==> src/rtl/isp_control_if.sv <==
// Pixel-path bundle between the camera/host side and the ISP sequencer.
// Latency: none (wires only).
// Backpressure: read_data from the host freezes pixel acceptance.
interface isp_control_if #(
    parameter int ADDR_W = 32
);
    logic              new_frame;
    logic              data_valid;
    logic              read_data;
    logic [ADDR_W-1:0] frame_buffer_base_adr;
    logic [ADDR_W-1:0] write_address;
    logic              write_enable;
    logic              wb_enable;
    logic              cc_enable;

    modport master (
        output new_frame, data_valid, read_data, frame_buffer_base_adr,
        input  write_address, write_enable, wb_enable, cc_enable
    );

    modport slave (
        input  new_frame, data_valid, read_data, frame_buffer_base_adr,
        output write_address, write_enable, wb_enable, cc_enable
    );
endinterface

==> src/rtl/isp_control.sv <==
// ISP pixel-path sequencer: wb/cc stage enables and frame-buffer write strobes/addresses.
// Latency: accept -> wb_enable 1 cycle, cc_enable 2 cycles, write_enable 3 cycles.
// Backpressure: read_data stalls acceptance only; in-flight pixels still complete.
module isp_control #(
    parameter int FRAME_PIXELS = 307200,
    parameter int ADDR_STEP    = 4,
    parameter int ADDR_W       = 32
) (
    input  logic          clk,
    input  logic          reset,
    isp_control_if.slave  bus
);
    localparam int CNT_W = $clog2(FRAME_PIXELS + 1);

    typedef enum logic [1:0] {
        IDLE,
        CAPTURE,
        DRAIN
    } state_t;

    state_t            state;
    state_t            state_nxt;
    logic [CNT_W-1:0]  pix_cnt;
    logic [ADDR_W-1:0] next_adr;
    logic [ADDR_W-1:0] s1_adr;
    logic [ADDR_W-1:0] s2_adr;
    logic [ADDR_W-1:0] wr_adr;
    logic              s1_vld;
    logic              s2_vld;
    logic              s3_vld;
    logic              frame_start;
    logic              pix_accept;
    logic              last_pix;

    // A frame start wins over a same-cycle pixel, which is dropped.
    assign frame_start = bus.new_frame && !bus.read_data;
    assign pix_accept  = (state == CAPTURE) && bus.data_valid && !bus.read_data && !bus.new_frame;
    assign last_pix    = (pix_cnt == CNT_W'(FRAME_PIXELS - 1));

    always_comb begin
        state_nxt = state;
        if (frame_start) begin
            state_nxt = CAPTURE;
        end else begin
            case (state)
                CAPTURE: if (pix_accept && last_pix) state_nxt = DRAIN;
                // s3 drains on this same edge, so only s1/s2 need to be empty.
                DRAIN:   if (!s1_vld && !s2_vld) state_nxt = IDLE;
                default: state_nxt = state;
            endcase
        end
    end

    always_ff @(posedge clk or negedge reset) begin
        if (!reset) begin
            state    <= IDLE;
            pix_cnt  <= '0;
            next_adr <= '0;
            s1_adr   <= '0;
            s2_adr   <= '0;
            wr_adr   <= '0;
            s1_vld   <= 1'b0;
            s2_vld   <= 1'b0;
            s3_vld   <= 1'b0;
        end else begin
            state  <= state_nxt;
            s1_vld <= pix_accept;
            s2_vld <= s1_vld && !frame_start;
            s3_vld <= s2_vld && !frame_start;
            if (pix_accept) begin
                s1_adr <= next_adr;
            end
            s2_adr <= s1_adr;
            // Address only moves with a live write so it holds between strobes.
            if (s2_vld && !frame_start) begin
                wr_adr <= s2_adr;
            end
            if (frame_start) begin
                pix_cnt  <= '0;
                next_adr <= bus.frame_buffer_base_adr;
            end else if (pix_accept) begin
                pix_cnt  <= pix_cnt + 1'b1;
                next_adr <= next_adr + ADDR_W'(ADDR_STEP);
            end
        end
    end

    assign bus.wb_enable     = s1_vld;
    assign bus.cc_enable     = s2_vld;
    assign bus.write_enable  = s3_vld;
    assign bus.write_address = wr_adr;
endmodule

==> src/flat_wrapper.sv <==
// flat-port wrapper written by rule: the top's interface ports become plain ports
module isp_control_flat 
#(
    parameter int FRAME_PIXELS = 307200,
    parameter int ADDR_STEP    = 4,
    parameter int ADDR_W       = 32
)
  (clk, reset, bus_new_frame, bus_data_valid, bus_read_data, bus_frame_buffer_base_adr, bus_write_address, bus_write_enable, bus_wb_enable, bus_cc_enable);
  isp_control_if #(.ADDR_W(ADDR_W)) bus_i ();
  input  logic clk;
  input  logic reset;
  input wire logic [$bits(bus_i.new_frame)-1:0] bus_new_frame;
  input wire logic [$bits(bus_i.data_valid)-1:0] bus_data_valid;
  input wire logic [$bits(bus_i.read_data)-1:0] bus_read_data;
  input wire logic [$bits(bus_i.frame_buffer_base_adr)-1:0] bus_frame_buffer_base_adr;
  output wire logic [$bits(bus_i.write_address)-1:0] bus_write_address;
  output wire logic [$bits(bus_i.write_enable)-1:0] bus_write_enable;
  output wire logic [$bits(bus_i.wb_enable)-1:0] bus_wb_enable;
  output wire logic [$bits(bus_i.cc_enable)-1:0] bus_cc_enable;
  assign bus_i.new_frame = bus_new_frame;
  assign bus_i.data_valid = bus_data_valid;
  assign bus_i.read_data = bus_read_data;
  assign bus_i.frame_buffer_base_adr = bus_frame_buffer_base_adr;
  assign bus_write_address = bus_i.write_address;
  assign bus_write_enable = bus_i.write_enable;
  assign bus_wb_enable = bus_i.wb_enable;
  assign bus_cc_enable = bus_i.cc_enable;
  isp_control #(.FRAME_PIXELS(FRAME_PIXELS), .ADDR_STEP(ADDR_STEP), .ADDR_W(ADDR_W)) u_core (.clk(clk), .reset(reset), .bus(bus_i));
endmodule
==> config.mk <==
export PLATFORM = ihp-sg13g2
export DESIGN_NAME = isp_control_flat
export DESIGN_NICKNAME = d
export VERILOG_FILES = /design/src/rtl/isp_control_if.sv /design/src/rtl/isp_control.sv /design/src/flat_wrapper.sv
export SDC_FILE = /design/constraint.sdc
export NUM_CORES = 1
export LEC_CHECK = 0
export BUFFER_PORTS_ARGS = -buffer_cell sg13g2_buf_2
export CORE_ASPECT_RATIO = 0.6
export CORE_MARGIN = 25
export CORE_UTILIZATION = 52
export DETAILED_ROUTE_END_ITERATION = 16
export PLACE_DENSITY_LB_ADDON = 0.08
export SLEW_MARGIN = 20
export SYNTH_ARGS = -nofsm -noshare
export SYNTH_HDL_FRONTEND = slang
export SYNTH_SLANG_ARGS = --single-unit
==> constraint.sdc <==
create_clock -name clk -period 1.2 [get_ports clk]
set_input_delay 0.24 -clock clk [delete_from_list [all_inputs] [get_ports clk]]
set_output_delay 0.24 -clock clk [all_outputs]
set_load 0.005 [all_outputs]
==> impl_metrics.py, run 1 <==
metrics = {
    "status": {
        "outcome": "finished with violations",
        "violations": "max-fanout violations, negative setup slack",
    },
    "sta": {
        "max_slew_margin": 0.890,
        "rsz0062_at_grt": "true",
        "finalMaxSlewViolations": 0,
        "timing.final.ws_setup_ps": -43.1,
        "post-route-min-period_ps": 1240,
        "hold_violations": 0,
        "setup_viol": 7,
        "drv_fanout": 1,
        "post-route-period-util": 1.04,
        "hold_ws_ps": 49.3,
        "worst_pin_slew_ps": 276,
        "skew_ps": 8.77,
        "max_freq_ghz": 0.804,
    },
    "critical_path": {
        "startpoint_type": "register",
        "cp.required_ps": 1440,
        "r2r-start": "u_core.next_adr[3]",
        "arrival_ps": 1490,
        "reg2reg_slack_ps": -40,
        "end_kind": "register",
        "reg2reg_to": "u_core.next_adr[13]",
        "cp_max_fo": 6,
        "critPathKind": "register to register",
        "rr_worst_depth": 7,
    },
    "placed_design": {
        "gp_congestion": 0.506,
        "dpl.cell_count": 713,
        "hpwl_um": 16000,
        "port_buffers": 71,
        "place_ws_ps": -158,
        "post_dp_cell_area_um2": 13200,
    },
    "routing": {
        "drc": 0,
        "post_drt_via_cell_ratio": 6.05,
        "metal3_length_um": 9740,
        "wl_metal4_um": 371,
        "wl_per_cell_um": 27.7,
        "wl_metal2_um": 11800,
        "drt_iter0_markers": 255,
        "drt_wl_total_um": 22000,
        "num_vias": 4789,
        "top_layer_used": "Metal4",
        "ant_nets": 0,
        "drt_pass1_iterations": 4,
    },
    "finish": {
        "design_area_um2": 15600,
        "antenna_cells": 0,
        "syn_to_final_growth_pct": 33.2,
        "final_util": 0.712,
        "drive_gt1_frac": 0.266,
        "fill_cells": 926,
        "instances_no_fill": 792,
        "layout.nets": 823,
    },
    "floorplanning": {
        "tap_cells": 0,
        "dieArea_um2": 40500,
        "core_area_um2": 21900,
        "die_h_um": 166,
        "die_x_um": 244,
        "start_util": 0.534,
        "ios": 72,
        "rows": 30,
    },
    "power": {
        "p_int_mw": 13.1,
        "power_switching_mw": 2.64,
        "netSwitchingFraction": 0.168,
        "cellLeakagePower_nw": 537,
        "pwr-share-seq": 0.549,
        "p_clk_frac": 0.361,
        "power_density_nw_per_um2": 1010,
        "peakVddDrop_mv": 12.2,
        "power_frac_comb": 0.090,
    },
    "clocking": {
        "cts_tree": "done",
        "cts_sinks": 152,
        "path_clk_slew_ps": 30,
        "clk_latency_ps": 370,
        "htree_levels": 5,
        "numCtsBuffers": 49,
        "clockBufferDepth": 3,
        "cts-root-buf": "buf_8",
    },
    "yosys": {
        "netlist.area_leader.share": 0.637,
        "synth_seq_cells": 152,
        "avgSynthCellArea_um2": 21.4,
        "synth.most_common_cell": "dfrbpq_1",
        "ys_types": 31,
        "yosysSeqAreaShare": 0.637,
        "synth_top_area_cell": "dfrbpq_1",
        "netlist_area_um2": 11700,
        "yosys-top-cells-area": "dfrbpq_1 64%, mux2_1 8.8%, nand2_1 2.9%",
        "ys.flop_type": "dfrbpq_1",
        "syn_inst": 547,
        "synthesis.nets": 584,
        "yosysWarnings": 1,
        "ys_top_cells_by_count": "152 x dfrbpq_1, 57 x mux2_1, 46 x nand2_1",
    },
    "worst_hold_path": {
        "holdPathStages": 3,
        "hp-class": "input pin to register",
        "hp-start": "bus_frame_buffer_base_adr[2]",
        "whs_endpoint": "u_core.next_adr[2]",
    },
    "grt": {
        "grt_pass1_wl_um": 34000,
        "antenna_found_initial": 0,
        "grt_pass1_vias": 5036,
        "grt.overflow.total": 0,
        "grt_start_max_net_pins": 17,
        "track_usage": 0.0712,
    },
    "job": {
        "maxCapViolations": 0,
    },
}
worst max-delay path, cell delays in order (launching register included):
cell and delay (ps):
dfrbpq_1 190, nand3_1 150, buf_4 130, buf_8 80, nor4_2 180, nand3_1 190
or3_1 160, nand3_1 40
through the flow:
| stage | power [mW] | TNS, ps |
|---|---|---|
| global placement | 9.99 | -3430 |
| detailed placement | 10.0 | -4870 |
| floorplan | 9.23 | 0 |
| finish | 15.8 | -99.7 |
| global route | 16.3 | -3340 |
| CTS | 15.7 | 0 |
power by group through the flow:
stage	clock [mW]	combinational, mW	sequential, mW
2_1_floorplan	0	0.608	8.63
3_3_place_gp	0	1.31	8.68
3_5_place_dp	0	1.32	8.70
4_1_cts	5.72	1.34	8.66
5_1_grt	5.98	1.58	8.75
6_report	5.69	1.41	8.65
cell type report:
cell class              instances  area [µm²]  area share
clock buffers                  49        1500      0.0966
clock inverters                 8        43.5     0.00280
inverters                      21         120     0.00769
multi-input cells             339        3870       0.248
flip-flops and latches        152        7460       0.479
repair buffers                223        2580       0.166
how the worst max path moves through the flow:
stage / from / end / cells past startpoint
floorplan: bus_read_data / u_core.pix_cnt[17] / 7
global placement: bus_read_data / u_core.next_adr[27] / 8
detailed placement: bus_read_data / u_core.pix_cnt[5] / 9
CTS: u_core.state[0] / u_core.next_adr[27] / 7
global route: u_core.state[0] / u_core.pix_cnt[15] / 8
finish: u_core.next_adr[3] / u_core.next_adr[13] / 7
layout by cell type (no fill, tap or decap), types with 6 or more instances in the layout:
cell type	instances
dfrbpq_1	147
buf_2	99
buf_1	86
mux2_1	57
buf_8	55
nand2_1	43
o21ai_1	36
nand3_1	29
inv_1	28
nor2_1	28
buf_16	26
nand4_1	22
xor2_1	15
and2_1	14
a22oi_1	12
a21oi_1	10
nand2b_1	9
nor2_2	7
nor4_2	6
and3_1	6
xnor2_1	6
buf_4	6
sequential cells by signal, indices dropped and copies added, names as in the netlist:
register	cells
u_core.bus.write_address	32
u_core.state	2
u_core.bus.write_enable	1
u_core.bus.cc_enable	1
u_core.pix_cnt	19
u_core.s1_adr	32
u_core.bus.wb_enable	1
u_core.s2_adr	32
u_core.next_adr	32
logic make-up after synthesis:
| family | synth area share |
|---|---|
| multiplexers | 0.0884 |
| AO/OA/AOI/OAI | 0.0578 |
| AND/OR/NAND/NOR | 0.153 |
| XOR/XNOR | 0.0261 |
| buffers and inverters | 0.0382 |
| flip-flops | 0.637 |
per-layer routing:
metal	global-route usage	vias up
Metal1	-	2517
Metal2	0.173	2196
Metal3	0.117	76
Metal4	0	0
Metal5	0	-
repair_timing:
item                                    in CTS  in global routing
endpoints found under the setup margin      28                 64
resized for setup                            5                 66
setup buffers                                2                 20
pin swaps                                    5                 35
hold buffers                                 0                  0
(Power assumes the default switching activity.)
==> run 2, diff against run 1 <==
SETUP_SLACK_MARGIN = 0.2   (was unset)
==> run 2 against run 1 <==
Net effect: the flow still finishes with violations (max-fanout violations, negative setup slack); design area increased by 5.1%; utilization up 3.6 points; power grew 0.94%; sequential share of layout area is 2.3 points lower; fmax down 4.5%; clock-buffer cell count unchanged; first-iteration DRC count increased by 42%; clock power about the same; sequential power about the same; worst setup slack worse by 58 ps; via count up 7.3%; critical path type unchanged; critical endpoint is now u_core.next_adr[28]; largest cell class unchanged; largest power group unchanged.
==> impl_metrics.py, run 2 (synthesis gave the netlist of run 1 again) <==
metrics = {
    "critical_path": {
        "end_kind": "register",
        "critPathKind": "register to register",
        "cp_max_fo": 4,
        "crit_start": "u_core.next_adr[19]",
        "cp.required_ps": 1450,
        "cp_cell_sequence": "nand4_1 -> buf_2 -> nor4_2 -> buf_1 -> nand4_1 -> buf_1 -> o21ai_1 -> a21o_1",
        "startpoint_type": "register",
        "arrival_ps": 1550,
        "path_buf_inv": 3,
        "crit_slowest_cell": "nor4_2",
        "r2r-start": "u_core.next_adr[19]",
        "crit_family": "simple AND/OR/NAND/NOR gates",
        "max_stage_delay_ps": 210,
    },
    "placed_design": {
        "hpwl_um": 16200,
        "port_buffers": 71,
        "dpl.cell_count": 715,
        "gp_congestion": 0.506,
        "post_dp_cell_area_um2": 13400,
    },
    "routing": {
        "wl_per_cell_um": 29.1,
        "post_drt_via_cell_ratio": 6.26,
        "drt_wl_total_um": 23900,
        "num_vias": 5139,
        "drt_pass1_iterations": 4,
        "drt_iter0_markers": 362,
        "ant_nets": 0,
        "drc": 0,
    },
    "finish": {
        "instances_no_fill": 821,
        "drive_gt1_frac": 0.312,
        "final_cell_mix": "146 x dfrbpq_1, 106 x buf_2, 92 x buf_1, 61 x buf_8, 57 x mux2_1",
        "multiInputGateArea_um2": 3960,
        "final_common_cell": "dfrbpq_1",
        "layout.nets": 852,
        "design_area_um2": 16400,
        "antenna_cells": 0,
        "fill_cells": 852,
        "seq_area_um2": 7460,
        "syn_to_final_growth_pct": 39.9,
    },
    "sta": {
        "max_freq_ghz": 0.768,
        "tns_ps": -328,
        "drv_fanout": 1,
        "hold_ws_ps": 39.7,
        "post-route-period-util": 1.08,
        "post-route-min-period_ps": 1300,
        "finalMaxSlewViolations": 0,
        "skew_ps": 10.2,
        "timing.final.ws_setup_ps": -101,
        "max_slew_margin": 0.894,
        "rsz0062_at_grt": "true",
        "worst_pin_slew_ps": 266,
        "hold_violations": 0,
        "setup_viol": 12,
    },
    "power": {
        "netSwitchingFraction": 0.170,
        "p_clk_frac": 0.359,
        "pwr-share-seq": 0.544,
        "p_int_mw": 13.2,
        "cellLeakagePower_nw": 510,
        "power_switching_mw": 2.71,
        "fin_total_pwr_mw": 15.9,
        "power_density_nw_per_um2": 972,
        "peakVddDrop_mv": 9.18,
        "power_frac_comb": 0.097,
    },
    "grt": {
        "use_metal4": 0.000847,
        "grt_pass1_wl_um": 36300,
        "antenna_found_initial": 0,
        "busiest_layer": "Metal2",
        "use_metal2": 0.192,
        "grt_start_max_net_pins": 17,
        "grt_pass1_vias": 5241,
        "gr-usage-metal3": 0.120,
        "track_usage": 0.0766,
        "grt.overflow.total": 0,
    },
    "clocking": {
        "cts_tree": "done",
        "numCtsBuffers": 49,
        "cts_sinks": 152,
        "clockBufferDepth": 3,
        "cts-root-buf": "buf_8",
        "clk_latency_ps": 370,
        "htree_levels": 5,
        "path_clk_slew_ps": 30,
    },
    "floorplanning": {
        "core_area_um2": 21900,
        "die_h_um": 166,
        "tap_cells": 0,
        "die_x_um": 244,
        "dieArea_um2": 40500,
        "ios": 72,
        "rows": 30,
        "start_util": 0.534,
    },
    "status": {
        "violations": "max-fanout violations, negative setup slack",
        "outcome": "finished with violations",
    },
    "worst_hold_path": {
        "hp-start": "bus_frame_buffer_base_adr[2]",
        "hp-class": "input pin to register",
    },
    "job": {
        "maxCapViolations": 0,
    },
}
==> run 2: repair_timing <==
| item | in CTS | in global routing |
|---|---|---|
| resized for setup | 91 | 35 |
| hold buffers | 0 | 0 |
| endpoints found under the setup margin | 80 | 83 |
| setup buffers | 30 | 19 |
| pin swaps | 47 | 40 |
==> run 2: final timing paths <==
check / endpoint / slack [ps] / cells past startpoint
setup / recovery: u_core.next_adr[28] / -100 / 8
hold / removal: u_core.next_adr[2] / 40 / 3
setup reg to reg: u_core.next_adr[28] / -100 / 8
hold reg to reg: u_core.s2_adr[18] / 210 / 0
max in group asynchronous: u_core.s2_adr[0] / 660 / 3
min in group asynchronous: u_core.s2_adr[17] / 130 / 1
==> run 2: metal layers <==
layer,wire [µm],vias to the layer above
Metal5,21,-
Metal2,13000,2391
Metal1,-,2581
Metal4,856,8
Metal3,10100,159
==> run 2: per-stage QoR <==
stage          setup slack [ps]  utilization
2_1_floorplan              6.92            -
3_3_place_gp              -71.3        0.613
3_5_place_dp              -91.5        0.613
4_1_cts                   -38.8        0.729
5_1_grt                    -189        0.748
6_report                   -101        0.748
==> run 2: worst min-delay path, delay by kind of cell <==
kind            cells  cell delay, ps
compound gates      1              40
buf+inv             1              60
simple gates        1              30
==> run 2: power by group through the flow <==
stage	Combinational [mW]	Clock (mW)	Sequential [mW]
after floorplan	0.642	0	8.63
after global placement	1.32	0	8.67
after detailed placement	1.35	0	8.69
after CTS	1.49	5.73	8.65
after global routing	1.70	5.99	8.74
final	1.54	5.70	8.66
==> run 2: area by class of cell <==
cell class | instances | share of cell area
Clock buffer | 49 | 0.0919
Clock inverter | 8 | 0.00266
Inverter | 21 | 0.00876
Multi-Input combinational cell | 339 | 0.242
Sequential cell | 152 | 0.456
Timing Repair Buffer | 252 | 0.199
==> run 3, diff against run 2 <==
CORE_ASPECT_RATIO = 1.5   (was 0.6)
REMOVE_ABC_BUFFERS = 1   (was unset)
==> run 3 against run 2 <==
Net effect: the run still ends with max-fanout violations, negative setup slack unresolved; critical endpoint is now u_core.next_adr[26]; sequential cell count did not move; worst setup slack improved by 53 ps; clock power barely moved; utilization fell by 1.7 points; clock skew fell by 3.0 ps.
==> impl_metrics.py, run 3 (synthesis gave the netlist of run 1 again) <==
metrics = {
    "clocking": {
        "cts-root-buf": "buf_8",
        "htree_levels": 5,
        "clockBufferDepth": 3,
        "numCtsBuffers": 49,
        "cts_sinks": 152,
        "path_clk_slew_ps": 30,
        "cts_tree": "done",
        "hold_buffers": 0,
        "clk_latency_ps": 370,
    },
    "floorplanning": {
        "start_util": 0.529,
        "die_x_um": 172,
        "dieArea_um2": 40300,
        "core_area_um2": 22100,
        "die_h_um": 234,
        "ios": 72,
        "rows": 48,
        "tap_cells": 0,
    },
    "placed_design": {
        "port_buffers": 71,
        "hpwl_um": 15900,
        "gp_congestion": 0.479,
    },
    "routing": {
        "drc": 0,
        "wl_metal4_um": 1030,
        "drt_wl_total_um": 23000,
        "drt_iter0_markers": 248,
        "metal3_length_um": 8920,
        "wl_metal2_um": 13100,
        "num_vias": 5009,
        "wl_per_cell_um": 28.0,
        "ant_nets": 0,
        "post_drt_via_cell_ratio": 6.10,
        "drt_pass1_iterations": 5,
    },
    "critical_path": {
        "end_kind": "register",
        "cp.required_ps": 1450,
        "arrival_ps": 1500,
        "critPathKind": "register to register",
        "crit_start": "u_core.next_adr[20]",
        "r2r-start": "u_core.next_adr[20]",
        "startpoint_type": "register",
        "cp_max_fo": 3,
        "rr_worst_depth": 7,
        "reg2reg_slack_ps": -50,
    },
    "sta": {
        "rsz0062_at_grt": "true",
        "setup_viol": 8,
        "max_freq_ghz": 0.801,
        "hold_violations": 0,
        "hold_ws_ps": 49.5,
        "worst_pin_slew_ps": 227,
        "skew_ps": 7.19,
        "post-route-min-period_ps": 1250,
        "max_slew_margin": 0.910,
        "finalMaxSlewViolations": 0,
        "timing.final.ws_setup_ps": -48.6,
        "drv_fanout": 1,
        "post-route-period-util": 1.04,
    },
    "grt": {
        "grt_pass1_vias": 5128,
        "track_usage": 0.0758,
        "grt_start_max_net_pins": 17,
        "antenna_found_initial": 0,
        "grt_pass1_wl_um": 34900,
        "grt.overflow.total": 0,
    },
    "status": {
        "outcome": "finished with violations",
        "violations": "max-fanout violations, negative setup slack",
    },
    "worst_hold_path": {
        "hp-start": "bus_frame_buffer_base_adr[19]",
        "hp-class": "input pin to register",
        "holdPathStages": 3,
    },
    "job": {
        "maxCapViolations": 0,
    },
    "power": {
        "fin_total_pwr_mw": 15.8,
        "power_density_nw_per_um2": 976,
        "peakVddDrop_mv": 18.8,
        "cellLeakagePower_nw": 528,
    },
    "finish": {
        "final_common_cell": "dfrbpq_1",
        "final_cell_mix": "144 x dfrbpq_1, 108 x buf_1, 93 x buf_2, 64 x buf_8, 57 x mux2_1",
        "antenna_cells": 0,
        "layout.nets": 852,
        "syn_to_final_growth_pct": 38.3,
        "drive_gt1_frac": 0.291,
    },
}
-- run 3: cell count changes in the layout (fill, tap and decap cells not counted), moves of 2 or more --
cell	change
nand2_2	-4
and4_2	-2
dfrbpq_1	-2
nand2_1	+4
buf_8	+3
dfrbpq_2	+2
and4_1	+2
buf_16	-5
buf_2	-13
buf_1	+16
-- run 3: timing repair --
item	4_1_cts	5_1_grt
setup buffers	37	17
pin swaps	55	39
resized for setup	71	40
setup endpoints to repair	82	83
-- run 3: per-layer routing --
layer   global-route usage  share of wire  up-vias
Metal5                   0              0        -
Metal4            0.000988          0.045        0
Metal3               0.110           0.39      163
Metal2               0.201           0.57     2259
Metal1                   -              -     2587
-- run 3: where the power goes --
| part | internal [mW] | total (mW) | switching (mW) |
|---|---|---|---|
| combinational | 0.866 | 1.48 | 0.616 |
| clock | 3.97 | 5.67 | 1.70 |
| sequential | 8.32 | 8.64 | 0.320 |
| total | 13.2 | 15.8 | 2.64 |
-- run 3: cell type report --
class | instances | area [µm²]
Sequential cell | 152 | 7460
Multi-Input combinational cell | 339 | 3960
Inverter | 21 | 120
Clock inverter | 8 | 43.5
Timing Repair Buffer | 252 | 3080
Fill cell | 896 | 5950
Clock buffer | 49 | 1500
-- run 3: final timing paths --
check                                          endpoint
max                                 u_core.next_adr[26]
min                                 u_core.next_adr[19]
max reg2reg                         u_core.next_adr[26]
min reg2reg                           u_core.s2_adr[16]
max in group asynchronous             u_core.pix_cnt[2]
min in group asynchronous  u_core.bus.write_address[17]
-- run 3: critical path, stage by stage (launching register included) --
cell and delay (ps):
dfrbpq_1 190, nand4_1 220, nor4_2 180, buf_1 130, buf_1 80, nand4_1 120, mux2_1 170, o21ai_1 40
-- run 3: stage by stage --
step	instance area [µm²]	setup TNS [ps]	instances	utilization	setup slack, ps
after floorplan	11400	-52650	512	-	-917
after global placement	13300	-2970	710	0.600	-126
after detailed placement	13300	-4950	710	0.600	-152
after CTS	15700	-18.8	804	0.710	-10.0
after global routing	16200	-2170	821	0.731	-137
final	16200	-200	821	0.731	-48.6
